[src/rtl/src_control_unit.sv]
// src_control_unit: Moore sequencer for a multi-cycle CPU datapath. It walks
// RESET -> T0..T7 (fetch plus execute) -> T0, or into a terminal HALT state.
// Each step drives a set of datapath strobes decoded from the state, the
// opcode field IR[31:27] and the CON flag.
module src_control_unit #(
    parameter logic [4:0] ADD_OP = 5'b00011
) (
    input  logic        clock,
    input  logic        clear,
    input  logic [31:0] IR,
    input  logic        CON,
    input  logic        Stop,
    output logic        Run,
    output logic [4:0]  opcode,
    output logic        Gra, Grb, Grc, Rin, Rout, BAout, Cout,
    output logic        PCout, PCin, IncPC, MARin, MDRin, MDRout, IRin, Yin, Zin,
    output logic        Zhighout, Zlowout, HIin, HIout, LOin, LOout,
    output logic        read, write, CONin, R8_RAin, InPortout, Out_portIn
);

    typedef enum logic [3:0] {
        S_RESET = 4'd0, S_T0 = 4'd1, S_T1 = 4'd2, S_T2 = 4'd3, S_T3 = 4'd4,
        S_T4 = 4'd5, S_T5 = 4'd6, S_T6 = 4'd7, S_T7 = 4'd8, S_HALT = 4'd9
    } state_e;

    typedef enum logic [3:0] {
        C_ALU, C_IMM, C_LDI, C_LD, C_ST, C_MULDIV, C_NEGNOT, C_BR,
        C_JR, C_JAL, C_IN, C_OUT, C_MFLO, C_MFHI, C_HALT, C_NOP
    } class_e;

    state_e     state_q, state_d;
    logic [4:0] op_s;
    class_e     cls_s;
    state_e     last_s;
    logic       ir_unused_s;

    // Group opcodes by the control sequence they share.
    function automatic class_e op_class(input logic [4:0] op);
        case (op) inside
            5'd0:            op_class = C_LD;
            5'd1:            op_class = C_LDI;
            5'd2:            op_class = C_ST;
            [5'd3:5'd11]:    op_class = C_ALU;
            [5'd12:5'd14]:   op_class = C_IMM;
            5'd15, 5'd16:    op_class = C_MULDIV;
            5'd17, 5'd18:    op_class = C_NEGNOT;
            5'd19:           op_class = C_BR;
            5'd20:           op_class = C_JR;
            5'd21:           op_class = C_JAL;
            5'd22:           op_class = C_IN;
            5'd23:           op_class = C_OUT;
            5'd24:           op_class = C_MFLO;
            5'd25:           op_class = C_MFHI;
            5'd27:           op_class = C_HALT;
            default:         op_class = C_NOP;
        endcase
    endfunction

    // Final execute step of each class; the step after it is T0.
    function automatic state_e last_step(input class_e c);
        case (c)
            C_ALU, C_IMM, C_LDI: last_step = S_T5;
            C_LD, C_ST:          last_step = S_T7;
            C_MULDIV, C_BR:      last_step = S_T6;
            C_NEGNOT, C_JAL:     last_step = S_T4;
            default:             last_step = S_T3;
        endcase
    endfunction

    // ALU operation presented during execute steps.
    function automatic logic [4:0] alu_select(input logic [4:0] op);
        case (op) inside
            [5'd3:5'd11], [5'd15:5'd18]: alu_select = op;
            5'd13:                       alu_select = 5'b00101;
            5'd14:                       alu_select = 5'b00110;
            5'd0, 5'd1, 5'd2, 5'd12, 5'd19: alu_select = ADD_OP;
            default:                     alu_select = 5'b00000;
        endcase
    endfunction

    assign op_s   = IR[31:27];
    assign cls_s  = op_class(op_s);
    assign last_s = last_step(cls_s);
    // Operand fields are consumed by the datapath select/encode logic, not here.
    assign ir_unused_s = ^IR[26:0];

    // Next-state sequencing.
    always_comb begin
        state_d = state_q;
        case (state_q)
            S_RESET: state_d = S_T0;
            S_T0: begin
                if (Stop) state_d = S_HALT;
                else      state_d = S_T1;
            end
            S_T1: state_d = S_T2;
            S_T2: state_d = S_T3;
            S_T3: begin
                if (cls_s == C_HALT)     state_d = S_HALT;
                else if (last_s == S_T3) state_d = S_T0;
                else                     state_d = S_T4;
            end
            S_T4, S_T5, S_T6: begin
                if (state_q == last_s) state_d = S_T0;
                else                   state_d = state_e'(state_q + 4'd1);
            end
            S_T7:   state_d = S_T0;
            S_HALT: state_d = S_HALT;
            default: state_d = S_RESET;
        endcase
    end

    // State register; clear low forces RESET immediately.
    always_ff @(posedge clock or negedge clear) begin
        if (!clear) state_q <= S_RESET;
        else        state_q <= state_d;
    end

    // Control decode; everything not named for a step stays low.
    always_comb begin
        {Gra, Grb, Grc, Rin, Rout, BAout, Cout} = 7'b0;
        {PCout, PCin, IncPC, MARin, MDRin, MDRout, IRin, Yin, Zin} = 9'b0;
        {Zhighout, Zlowout, HIin, HIout, LOin, LOout} = 6'b0;
        {read, write, CONin, R8_RAin, InPortout, Out_portIn} = 6'b0;
        Run    = 1'b0;
        opcode = 5'b00000;
        case (state_q)
            S_T0: begin
                Run = 1'b1;
                // A pending stop suppresses this fetch.
                PCout = !Stop; MARin = !Stop; IncPC = !Stop;
            end
            S_T1: begin Run = 1'b1; read = 1'b1; MDRin = 1'b1; end
            S_T2: begin Run = 1'b1; MDRout = 1'b1; IRin = 1'b1; end
            S_T3: begin
                Run = 1'b1; opcode = alu_select(op_s);
                case (cls_s)
                    C_ALU, C_IMM:       begin Grb = 1'b1; Rout = 1'b1; Yin = 1'b1; end
                    C_LDI, C_LD, C_ST:  begin Grb = 1'b1; BAout = 1'b1; Yin = 1'b1; end
                    C_MULDIV:           begin Gra = 1'b1; Rout = 1'b1; Yin = 1'b1; end
                    C_NEGNOT:           begin Grb = 1'b1; Rout = 1'b1; Zin = 1'b1; end
                    C_BR:               begin Gra = 1'b1; Rout = 1'b1; CONin = 1'b1; end
                    C_JR:               begin Gra = 1'b1; Rout = 1'b1; PCin = 1'b1; end
                    C_JAL:              begin PCout = 1'b1; R8_RAin = 1'b1; end
                    C_IN:               begin InPortout = 1'b1; Gra = 1'b1; Rin = 1'b1; end
                    C_OUT:              begin Gra = 1'b1; Rout = 1'b1; Out_portIn = 1'b1; end
                    C_MFLO:             begin LOout = 1'b1; Gra = 1'b1; Rin = 1'b1; end
                    C_MFHI:             begin HIout = 1'b1; Gra = 1'b1; Rin = 1'b1; end
                    default:            Run = 1'b1;
                endcase
            end
            S_T4: begin
                Run = 1'b1; opcode = alu_select(op_s);
                case (cls_s)
                    C_ALU:                     begin Grc = 1'b1; Rout = 1'b1; Zin = 1'b1; end
                    C_IMM, C_LDI, C_LD, C_ST:  begin Cout = 1'b1; Zin = 1'b1; end
                    C_MULDIV:                  begin Grb = 1'b1; Rout = 1'b1; Zin = 1'b1; end
                    C_NEGNOT:                  begin Zlowout = 1'b1; Gra = 1'b1; Rin = 1'b1; end
                    C_BR:                      begin PCout = 1'b1; Yin = 1'b1; end
                    C_JAL:                     begin Gra = 1'b1; Rout = 1'b1; PCin = 1'b1; end
                    default:                   Run = 1'b1;
                endcase
            end
            S_T5: begin
                Run = 1'b1; opcode = alu_select(op_s);
                case (cls_s)
                    C_ALU, C_IMM, C_LDI: begin Zlowout = 1'b1; Gra = 1'b1; Rin = 1'b1; end
                    C_LD, C_ST:          begin Zlowout = 1'b1; MARin = 1'b1; end
                    C_MULDIV:            begin Zlowout = 1'b1; LOin = 1'b1; end
                    C_BR:                begin Cout = 1'b1; Zin = 1'b1; end
                    default:             Run = 1'b1;
                endcase
            end
            S_T6: begin
                Run = 1'b1; opcode = alu_select(op_s);
                case (cls_s)
                    C_LD:     begin read = 1'b1; MDRin = 1'b1; end
                    C_ST:     begin Gra = 1'b1; Rout = 1'b1; MDRin = 1'b1; end
                    C_MULDIV: begin Zhighout = 1'b1; HIin = 1'b1; end
                    C_BR:     begin Zlowout = 1'b1; PCin = CON; end
                    default:  Run = 1'b1;
                endcase
            end
            S_T7: begin
                Run = 1'b1; opcode = alu_select(op_s);
                case (cls_s)
                    C_LD:    begin MDRout = 1'b1; Gra = 1'b1; Rin = 1'b1; end
                    C_ST:    write = 1'b1;
                    default: Run = 1'b1;
                endcase
            end
            default: Run = 1'b0;
        endcase
    end

endmodule

[config.mk]
export PLATFORM = ihp-sg13g2
export DESIGN_NAME = src_control_unit
export DESIGN_NICKNAME = d
export VERILOG_FILES = /design/src/rtl/src_control_unit.sv
export SDC_FILE = /design/constraint.sdc
export NUM_CORES = 1
export LEC_CHECK = 0
export BUFFER_PORTS_ARGS = -buffer_cell sg13g2_buf_2
export CAP_MARGIN = 40
export CORE_ASPECT_RATIO = 1.1
export CORE_MARGIN = 22
export CORE_UTILIZATION = 40
export DETAILED_ROUTE_END_ITERATION = 16
export PLACE_DENSITY = 0.77
export REMOVE_ABC_BUFFERS = 1
export SYNTH_ARGS = -nofsm -noshare
export SYNTH_HDL_FRONTEND = slang
export SYNTH_SLANG_ARGS = --single-unit
[constraint.sdc]
create_clock -name clock -period 1.14 [get_ports clock]
set_input_delay 0.228 -clock clock [delete_from_list [all_inputs] [get_ports clock]]
set_output_delay 0.228 -clock clock [all_outputs]
set_load 0.01 [all_outputs]
Word level (Yosys, flattened, before mapping):

Memory sizes are Yosys's and may differ from the RTL's.
Cells that the tools add are included.

* div/mod/pow operators: 0
* mux-type cells: 77
* reduce and logical (&&, ||, !) cells: 26
* equal/unequal tests: 42
* multipliers: 0
* $add $sub $neg: 1
* bitwise logic cells: 0
* order comparisons: 6
* shift operators: 0

Operators by type and width (number)
* 4-bit two-way mux: 17
* 5-bit equality test (second input constant): 11
* 1-bit two-way mux: 39
* 4-bit by 3-bit equality test with 1-bit output (second input constant): 9
* 4-bit equality test (second input constant): 9
* 4-bit case mux with 7 select lines: 1
* 5-bit by 4-bit equality test with 1-bit output (second input constant): 4
* 5-bit two-way mux: 4
* 4-bit by 2-bit equality test with 1-bit output (second input constant): 4
* 1-bit case mux with 3 select lines: 5
* 3-bit OR reduction: 5
* 1-bit case mux with 2 select lines: 7
* 7-bit OR reduction: 2
* 2-bit OR reduction: 6
* 6-bit OR reduction: 2
* 5-bit by 4-bit >= comparator with 1-bit output (second input constant): 2
* 5-bit by 4-bit <= comparator with 1-bit output (second input constant): 2
* 5-bit OR reduction: 2
* 4-bit by 1-bit equality test with 1-bit output (second input constant): 2
* 4-bit logical NOT: 2
* 8-bit OR reduction: 1
* 5-bit by 1-bit equality test with 1-bit output (second input constant): 1
* 5-bit by 2-bit equality test with 1-bit output (second input constant): 1
* 5-bit by 2-bit >= comparator with 1-bit output (second input constant): 1
* 11 further kinds: 13

* word-level logic and storage cells: 154
* memories: 1
* ROM bits: 64
* input bits: 36
* bits in writable memories: 0
* output and inout bits: 34
* bits in latches: 0
* flip-flop bits (word level): 4

Memories
* (name not given): depth 16, bits a word 4, read ports 1, clocked after Yosys merged registers in 0, wr ports 0, RTL line 61 `case (c)`

Depth between registers and ports, before layout:

Gate-level depths: netlist (run 1).
An unclocked memory read counts as a cell.

* word-level depth: 21
* mapped depth: 7
* depth with buffers taken out: 5

Worst setup path before layout (run 1):

OpenSTA, ideal clock, no wires.

* path type: input -> output
* start: input port IR[30]
* end: output port Zin
* cell stages on the path: 6
* data arrival time: 964 ps
* data required time: 912 ps
* path buffers: 1
* slack: -52 ps
* path through: buf_8 -> nor2_2 -> nand4_1 -> or2_1 -> a21oi_1 -> nand3b_1

* longest elaborated chain between the ends: 20
* elaborated cells between the ends (all ways): 51
* those cells by class: order compare: 4; eq/ne: 21; mux: 19; reduce/logical: 7

Ends and longest elaborated chain
* from (decl): RTL line 10 `input logic [31:0] IR,`
* 5-bit equality test: RTL line 82 `assign cls_s = op_class(op_s);`
* 1-bit two-way mux: RTL line 39 `case (op) inside`
* 4-bit two-way mux (13 in a row): RTL line 39
* 4-bit two-way mux *: RTL line 39
* 4-bit by 3-bit equality test with 1-bit output, or another cell as far along: RTL line 154 `case (cls_s)`
* 6-bit OR reduction (no source line)
* 1-bit two-way mux: RTL line 154
* 1-bit case mux with 3 select lines *: RTL line 127 `case (state_q)`
* to (decl): RTL line 16 `output logic PCout, PCin, IncPC, MARin, MDRin, MDRout, IRin, Yin, Zin,`

Mark *: on every way between the ends. The rest lies on a longest branch, timed or not.

Final worst setup path (run 1):

* start: input port IR[30]
* end: output port Gra

* longest elaborated chain between the ends: 20
* elaborated cells between the ends (all ways): 61
* those cells by class: order compare: 4; eq/ne: 27; mux: 21; reduce/logical: 9

Ends and longest elaborated chain
* 5-bit equality test: RTL line 82
* 1-bit two-way mux: RTL line 39
* 4-bit two-way mux (13 in a row): RTL line 39
* 4-bit two-way mux *: RTL line 39
* 4-bit by 3-bit equality test with 1-bit output, or another cell as far along: RTL line 137 `case (cls_s)`
* 7-bit OR reduction (no source line), or another cell as far along
* 1-bit two-way mux (on tied branches): RTL line 137, 154, 166
* 1-bit case mux with 5 select lines *: RTL line 127
* to (decl): RTL line 15 `output logic Gra, Grb, Grc, Rin, Rout, BAout, Cout,`

Marks and branches as above.

==> results of run 1 <==
==> area by class of cell <==
class	count	area, um2
multi-input combinational	156	1698
timing repair buffer	172	1834
clock buffer	3	27.22
fill	165	644.1
sequential	4	203.2
inverter	6	34.47
==> through the flow <==
stage | total power, mW | setup WS [ps]
finish | 1.803 | -213.7
global route | 1.910 | -299.2
CTS | 1.535 | -144.1
detailed placement | 1.263 | -221.4
global placement | 1.241 | -170.9
floorplan | 0.7588 | -72.81
==> path summary, 6_finish.rpt <==
kind / start / to / slack, ps / cells past startpoint
min in group clock: Stop / state_q[1] / 390 / 4
setup reg to reg: state_q[3] / state_q[2] / 20 / 7
hold / removal: clear / state_q[3] / 280 / 1
setup / recovery: IR[30] / Gra / -210 / 8
hold reg to reg: state_q[3] / state_q[1] / 400 / 2
max in group asynchronous: clear / state_q[1] / 830 / 1
==> power by group through the flow <==
stage	sequential (mW)	combinational [mW]	clock [mW]
floorplan	0.349	0.410	0
global placement	0.301	0.940	0
detailed placement	0.303	0.960	0
CTS	0.313	1.14	0.0860
global route	0.327	1.49	0.0957
finish	0.319	1.40	0.0870
==> synthesized netlist by cell type, drive strengths merged (2+ instances only) <==
cell    number
nor2        25
o21ai       18
buf         15
nand2       14
nand2b      11
a21oi        9
and2         8
nand3        8
nand4        8
nand3b       7
nor2b        7
nor3         7
a22oi        6
inv          6
and3         5
nor4         5
dfrbpq       4
or2          4
a221oi       3
xnor2        3
a21o         2
or4          2
==> per-layer routing <==
metal	up-vias	share of wire, %	routed length (um)	GRT usage [%]
Metal5	-	0.30	28	0
Metal4	5	13	1246	0.2616
Metal1	966	-	-	-
Metal3	223	38	3521	10.37
Metal2	997	49	4583	22.46
==> timing repair <==
action / 4_1_cts / 5_1_grt
pin swaps: 38 / 38
setup buffers: 21 / 19
setup endpoints to repair: 35 / 38
hold buffers: 0 / 0
resized for setup: 57 / 40
hold endpoints to repair: 0 / 0
==> cells by family after synthesis <==
kind of cell	count (synthesis)
XOR/XNOR	4
AO/OA/AOI/OAI	38
multiplexers	1
buffers and inverters	21
AND/OR/NAND/NOR	113
flip-flops	4
==> parameters.txt, run 1 <==
Parameter                              Value

Outcome
  Result of the run    finished, violations left
  Violations in the final reports    negative setup slack

Setup path
  Crit start category    primary input
  Maximum net fanout on the critical path    7
  WP data arrival    1130 ps
  Cell with the biggest individual delay on the critical path    nand4_1
  Worst path required time    910 ps
  Crit path largest cell delay    150 ps
  Kind of capture point of the worst setup path    output pin
  Crit path max-delay family    buffers and inverters
  Ordered cell list for the critical path    buf_16 -> buf_1 -> or2_1 -> o21ai_1 -> inv_1 -> a22oi_1 -> nand4_1 -> buf_2
  Combined buffer and inverter count along the critical path    4
  Critical path class    in -> out

Placed design
  IO Port Bufs    42
  Final estimated routing congestion in global placement    0.5286
  Cells after DPL    306
  Placed Area    0.002925 mm2
  Estimated wirelength of the detail-placed design    5365 um

Power and ir drop
  Flop pwr share    17.7%
  Leakage dissipation    82.17 nW
  Internal Dissipation    1.029 mW
  Power spent charging and discharging nets    0.7736 mW
  Cell Pwr Density    474.7 mW/mm2
  Net switching fraction of the power    42.91%
  Logic gate share of total power    77.5%
  Fraction of power consumed by the clock network    4.8%
  Max VDD drop    3.718 mV

Synthesis
  Flip-flop and latch count after synthesis    4
  Mux share of post-synthesis cell area    0.9644%
  Post-synthesis cell type with the largest combined area    dfrbpq_1
  Share of the synthesized area in the top cell type    10.42%
  Xor-xnor portion of the synthesized cell area    3.086%
  Compound-gate portion of the synthesized area    20.14%
  Gate Count Post-Synth    181
  Unique cell type count in the Yosys netlist    31
  Primary FF master, synth    dfrbpq_1
  Post-synthesis instance area    0.001882 mm2
  Combinational family with the most area after synthesis    simple AND/OR/NAND/NOR gates
  Ranking of synthesized cells by area    dfrbpq_1, nor2_1, o21ai_1, nand2b_1, nand2_1
  Fraction of the mapped netlist area in simple logic gates    55.94%
  Total of warnings raised by yosys    1
  Post-synthesis sequential area ratio    10.42%
  Avg Synthesized Cell Area    10.40 um2

Drt
  DR iter-0 viols    241
  Routed vias/inst    6.425
  Avg WL per Cell    27.50 um
  Antenna-violating nets left    0
  Routed wire length    9379 um
  Drt pass-1 iters    4
  # DRC    0
  Vias    2191

Floorplan
  Rows    18
  I/O pins    70
  Well-tap cell count    0
  Starting utilization of the core area    42.36%
  Die H    115.9 um
  Core area    0.004442 mm2
  Die W    109.4 um
  Total Die Area    0.01268 mm2

CTS
  Latest clock arrival within the worst-skew pair    140 ps
  Number of sinks handled by clock tree synthesis    4
  Number of CTS-inserted buffers    3
  Clock tree from TritonCTS    done
  Clock input transition at the sequential cells of the worst setup and hold paths    30 ps
  Root cell of the clock tree    buf_2
  Clk buf depth    2
  H-tree level count    1

GRT
  Wire length of the first global-routing pass    11610 um
  Antenna violations before repair    0
  Total grt overflow    0
  Pin count of the biggest net entering global routing    9
  Total routing usage reported by global routing    7.868%
  Via count of the first global-routing pass    1772

Timing
  Post-route setup slack    -213.7 ps
  Max transition margin    91.93%
  Worst Hold Slack    284.3 ps
  Minimum clock period after layout    1354 ps
  Crit share post-route    118.7%
  TNS Setup    -4274 ps
  Max Clock Freq    738.7 MHz
  Hold violation count in the final report    0
  Layout Skew    1.322 ps
  RSZ-0062 raised after global routing    true
  Number of failing setup endpoints in the final timing report    37
  Total count of max-transition violations in the final report    0
  Max-fanout violation count    0
  Actual transition at the worst max-transition pin    202.3 ps

Layout
  Non-Filler Cell Area, Final    0.003798 mm2
  Biggest registers after layout    state_q: 4 flops
  Post-layout util    85.50%
  Number of standard cells in the layout, taps in and fillers out    341
  Commonest cells after routing, fill and taps aside    buf_1, buf_2, o21ai_1
  Area growth from synthesis to final layout    101.8%
  Fraction of layout cells with a size suffix above 1    38.12%
  Net count, final    379
  Commonest non-fill, non-tap cell in the layout    buf_1
  Ant. Diodes    0
  Max reg flops    4
  Register with the most flip-flops    state_q

Job
  Number of max-cap violations    0

Worst hold path
  Worst hold-check path type    in -> async
Note: power is estimated with default switching activity, not from simulation.
==> run 2, diff against run 1 <==
--- a/config.mk
+++ b/config.mk
@@ -9,9 +9,9 @@
 export CAP_MARGIN = 40
 export CORE_ASPECT_RATIO = 1.1
 export CORE_MARGIN = 22
-export CORE_UTILIZATION = 40
+export CORE_UTILIZATION = 43
 export DETAILED_ROUTE_END_ITERATION = 16
-export PLACE_DENSITY = 0.77
+export PLACE_DENSITY = 0.82
 export REMOVE_ABC_BUFFERS = 1
 export SYNTH_ARGS = -nofsm -noshare
 export SYNTH_HDL_FRONTEND = slang
==> run 2 against run 1 <==
Against the previous run:
- the flow still finishes with violations (negative setup slack)
- first-iteration DRC count is 11% higher
- worst hold slack better by 4.2 ps
- register-to-register slack worse by 140 ps
- setup slack worse by 100 ps
- highest routed layer unchanged
- die area is 4.3% lower
- sequential share of layout area hardly changed
- clock power is 15% higher
- utilization is 3.0 points higher
- count of clock-buffer cells in the layout stayed put
- critical path type is now reg -> out
- largest cell class unchanged
==> parameters.txt, run 2 (synthesis gave the netlist of run 1 again) <==
Parameter                              Value

Outcome
  Result of the run    finished, violations left
  Violations in the final reports    negative setup slack

Layout
  Fraction of layout cells with a size suffix above 1    38.82%
  Number of fillers in the final layout    120
  Ant. Diodes    0
  Commonest cells after routing, fill and taps aside    buf_1, buf_2, o21ai_1
  Max reg flops    4
  Commonest non-fill, non-tap cell in the layout    buf_1
  Post-layout util    88.51%
  Net count, final    378
  Biggest registers after layout    state_q: 4 flops
  Number of standard cells in the layout, taps in and fillers out    340
  Register with the most flip-flops    state_q
  Area growth from synthesis to final layout    101.3%

Timing
  Total count of max-transition violations in the final report    0
  Max Clock Freq    686.8 MHz
  Number of failing setup endpoints in the final timing report    38
  Post-route setup slack    -316.0 ps
  Crit share post-route    127.7%
  Minimum clock period after layout    1456 ps
  Actual transition at the worst max-transition pin    240.3 ps
  Max-fanout violation count    0
  Layout Skew    17.58 ps
  RSZ-0062 raised after global routing    true
  Hold violation count in the final report    0
  Max transition margin    90.42%

Placed design
  Estimated wirelength of the detail-placed design    5483 um
  Final estimated routing congestion in global placement    0.5065
  Cells after DPL    308
  Dpl ws    -205.7 ps
  IO Port Bufs    42

CTS
  Latest clock arrival within the worst-skew pair    150 ps
  Number of buffers inserted by hold repair at cts    0
  Clock tree from TritonCTS    done
  Number of CTS-inserted buffers    3
  Clk buf depth    2
  Root cell of the clock tree    buf_2
  Clock input transition at the sequential cells of the worst setup and hold paths    50 ps
  H-tree level count    1
  Number of sinks handled by clock tree synthesis    4

Drt
  Antenna-violating nets left    0
  # DRC    0
  Routed wire length    10590 um
  Routed vias/inst    6.979
  Drt pass-1 iters    4
  DR iter-0 viols    268
  Vias    2373
  Avg WL per Cell    31.15 um

Floorplan
  Die W    107.1 um
  Rows    18
  Die H    113.4 um
  Core area    0.004278 mm2
  Total Die Area    0.01214 mm2
  I/O pins    70
  Starting utilization of the core area    43.98%
  Well-tap cell count    0

GRT
  Wire length of the first global-routing pass    12920 um
  Antenna violations before repair    0
  Metal3 track utilization from global routing    12.19%
  Busiest metal layer after global routing    Metal2
  Metal2 capacity usage during global routing    26.60%
  Total grt overflow    0
  Total routing usage reported by global routing    9.606%
  Grt Metal4 use    1.817%
  Via count of the first global-routing pass    1960
  Pin count of the biggest net entering global routing    9

Setup path
  WP data arrival    1230 ps
  Ordered cell list for the critical path    nand2b_1 -> nor2_2 -> and3_1 -> a221oi_1 -> nand4_1 -> buf_2
  Combined buffer and inverter count along the critical path    1
  Minimum setup slack among reg-to-reg paths    -120 ps
  Crit path largest cell delay    230 ps
  Maximum net fanout on the critical path    4
  Critical path class    reg -> out
  Worst path required time    910 ps
  Cell with the biggest individual delay on the critical path    dfrbpq_2
  Kind of capture point of the worst setup path    output pin
  Crit start category    flip-flop
  Crit path max-delay family    simple AND/OR/NAND/NOR gates

Power and ir drop
  Cell Pwr Density    501.9 mW/mm2
  Leakage dissipation    79.24 nW
  Max VDD drop    4.012 mV

Worst hold path
  Worst hold-check path type    in -> async

Job
  Number of max-cap violations    0
run 2: per-stage QoR:
stage          instance area (um2)  setup TNS [ps]  hold slack (ps)  power [mW]
2_1_floorplan                 1736          -392.3            325.0      0.7588
3_3_place_gp                  2899           -3165            424.3       1.197
3_5_place_dp                  2899           -4267            426.0       1.233
4_1_cts                       3384           -2296            285.8       1.489
5_1_grt                       3787           -9040            282.0       1.990
6_report                      3787           -7198            288.6       1.900
run 2: layer usage:
layer | vias to the layer above | wire length, um
Metal2 | 1084 | 4580
Metal5 | - | 87
Metal3 | 304 | 4006
Metal4 | 22 | 1915
Metal1 | 963 | -
run 2: area by class of cell:
| class | instances | area (um2) | share of cell area, % |
|---|---|---|---|
| clock buffer | 3 | 27.22 | 0.7187 |
| inverter | 6 | 32.66 | 0.8625 |
| multi-input combinational | 156 | 1693 | 44.71 |
| sequential | 4 | 203.2 | 5.367 |
| timing repair buffer | 171 | 1831 | 48.35 |
run 2: worst paths after layout:
| kind | start | end | cells after the start |
|---|---|---|---|
| worst max-delay path | state_q[1] | Gra | 6 |
| worst min-delay path | clear | state_q[3] | 1 |
| worst max register to register | state_q[3] | state_q[2] | 6 |
| worst min register to register | state_q[0] | state_q[3] | 3 |
| max in group asynchronous | clear | state_q[2] | 1 |
| min in group clock | Stop | state_q[1] | 4 |
run 2: power by group:
part           switching, mW  internal, mW  total [mW]
clock network         0.0482        0.0517      0.0998
logic                  0.768         0.700        1.47
registers             0.0526         0.280       0.333
total                  0.869          1.03        1.90
run 2: timing repair:
item,in CTS,in global routing
setup buffers,17,17
hold endpoints to repair,0,0
gates resized for setup,58,43
pin swaps,31,31
setup endpoints to repair,35,37
==> run 3, diff against run 2 <==
==> constraint.sdc (replaced) <==
create_clock -name clock -period 1.27 [get_ports clock]
set_input_delay 0.254 -clock clock [delete_from_list [all_inputs] [get_ports clock]]
set_output_delay 0.254 -clock clock [all_outputs]
set_load 0.01 [all_outputs]
==> run 3 against run 2 <==
Against the previous run:
- cell area fell by 15%
- critical path depth up 1
- flip-flop and latch count unchanged
- critical path type unchanged
- the run still ends with negative setup slack unresolved
- wire length decreased by 31%
- combinational power fell by 33%
- worst hold slack better by 22 ps
- die area stayed put
- clock skew shrank 14 ps
- highest routed layer is now Metal4
- first-iteration DRC count shrank 16%
- final cell count decreased by 9.7%
- clock power is 23% lower
==> parameters.txt, run 3 (synthesis gave the netlist of run 1 again) <==
Parameter                              Value

Placed design
  Dpl ws    -81.04 ps
  Cells after DPL    289
  Estimated wirelength of the detail-placed design    5112 um
  Placed Area    0.002769 mm2
  IO Port Bufs    42
  Final estimated routing congestion in global placement    0.4970

Setup path
  WP data arrival    1120 ps
  Ordered cell list for the critical path    nor2b_2 -> nand2_2 -> buf_1 -> nor2_1 -> a22oi_1 -> nand4_1 -> buf_2
  Kind of capture point of the worst setup path    output pin
  Critical path class    reg -> out
  Crit start category    flip-flop
  Cell with the biggest individual delay on the critical path    dfrbpq_2
  Source of the worst register-to-register timing path    state_q[3]
  Crit path largest cell delay    200 ps
  Worst path required time    1020 ps
  Critical Path Start    state_q[2]
  Maximum net fanout on the critical path    5

CTS
  Root cell of the clock tree    buf_2
  Latest clock arrival within the worst-skew pair    140 ps
  H-tree level count    1
  Clock input transition at the sequential cells of the worst setup and hold paths    30 ps
  Number of sinks handled by clock tree synthesis    4
  Number of buffers inserted by hold repair at cts    0
  Number of CTS-inserted buffers    3
  Clk buf depth    2
  Clock tree from TritonCTS    done

Timing
  Post-route setup slack    -103.5 ps
  Max Clock Freq    728.0 MHz
  Layout Skew    3.309 ps
  Actual transition at the worst max-transition pin    263.2 ps
  Max-fanout violation count    0
  Minimum clock period after layout    1374 ps
  Max transition margin    89.50%
  RSZ-0062 raised after global routing    true
  Number of failing setup endpoints in the final timing report    15
  Crit share post-route    108.2%
  Hold violation count in the final report    0
  Worst Hold Slack    310.8 ps
  Total count of max-transition violations in the final report    0

Floorplan
  Rows    18
  Well-tap cell count    0
  Total Die Area    0.01214 mm2
  Core area    0.004278 mm2
  Starting utilization of the core area    43.98%
  I/O pins    70
  Die H    113.4 um
  Die W    107.1 um

Drt
  DR iter-0 viols    225
  Routed wire length    7287 um
  Amount of wire on Metal4 after detailed routing    742 um
  Vias    1918
  Antenna-violating nets left    0
  Wire length on Metal3    2854 um
  Avg WL per Cell    23.74 um
  Routed vias/inst    6.248
  Metal2 Wirelength    3690 um
  # DRC    0
  Drt pass-1 iters    4

GRT
  Via count of the first global-routing pass    1719
  Pin count of the biggest net entering global routing    9
  Wire length of the first global-routing pass    10740 um
  Antenna violations before repair    0
  Total grt overflow    0
  Total routing usage reported by global routing    7.779%

Layout
  Biggest registers after layout    state_q: 4 flops
  Max reg flops    4
  Number of standard cells in the layout, taps in and fillers out    307
  Number of fillers in the final layout    184
  Ant. Diodes    0
  Register with the most flip-flops    state_q
  Commonest cells after routing, fill and taps aside    buf_1, buf_2, o21ai_1
  Net count, final    345
  Non-Filler Cell Area, Final    0.003233 mm2
  Commonest non-fill, non-tap cell in the layout    buf_1
  Area growth from synthesis to final layout    71.84%
  Fraction of layout cells with a size suffix above 1    35.50%

Job
  Number of max-cap violations    0

Power and ir drop
  Cell Pwr Density    418.7 mW/mm2
  Leakage dissipation    95.97 nW
  Max VDD drop    3.169 mV

Worst hold path
  Worst hold-check path type    in -> async

Outcome
  Violations in the final reports    negative setup slack
  Result of the run    finished, violations left
-- run 3: cell count changes in the layout (fill, tap and decap cells not counted), sizes merged --
cell	previous run	this run
buf	174	141
-- run 3: power by group --
group | internal, mW | switching (mW)
Sequential | 0.252 | 0.0398
Combinational | 0.459 | 0.526
Clock | 0.0460 | 0.0309
-- run 3: critical path, delay by kind of cell, from the launching register on --
family                 cells  cell delay, ps
and+or+nand+nor            4             430
DFF                        1             200
buffers and inverters      2             230
AOI/OAI and AO/OA          1             120
-- run 3: worst paths after layout --
path,to,slack (ps),depth (start not counted)
min reg2reg,state_q[3],480,3
max reg2reg,state_q[2],10,7
min in group clock,state_q[1],460,4
max in group asynchronous,state_q[1],940,1
min,state_q[0],310,1
max,Gra,-100,7
-- run 3: repair_timing --
item,CTS,global route
gates resized for setup,40,24
endpoints found under the setup margin,28,31
pin swaps,17,26
setup buffers,9,8
-- run 3: area by class of cell --
class / instances / area, um2 / share of cell area, %
multi-input combinational: 156 / 1660 / 51.35
inverter: 6 / 34.47 / 1.066
sequential: 4 / 203.2 / 6.285
clock buffer: 3 / 27.22 / 0.8418
timing repair buffer: 138 / 1308 / 40.46
-- run 3: layer usage --
layer	vias up	GRT usage, %	share of wire, %
Metal5	-	0	0
Metal4	0	0	10
Metal3	154	10.89	39
Metal2	865	21.64	51
Metal1	899	-	-
-- run 3: per-stage QoR --
| stage | power [mW] | TNS [ps] | util [%] |
|---|---|---|---|
| floorplan | 0.6811 | 0 | - |
| global placement | 1.029 | -541.4 | 64.72 |
| detailed placement | 1.053 | -777.1 | 64.72 |
| CTS | 1.237 | -105.7 | 72.14 |
| global route | 1.443 | -2221 | 75.57 |
| finish | 1.354 | -493.2 | 75.57 |
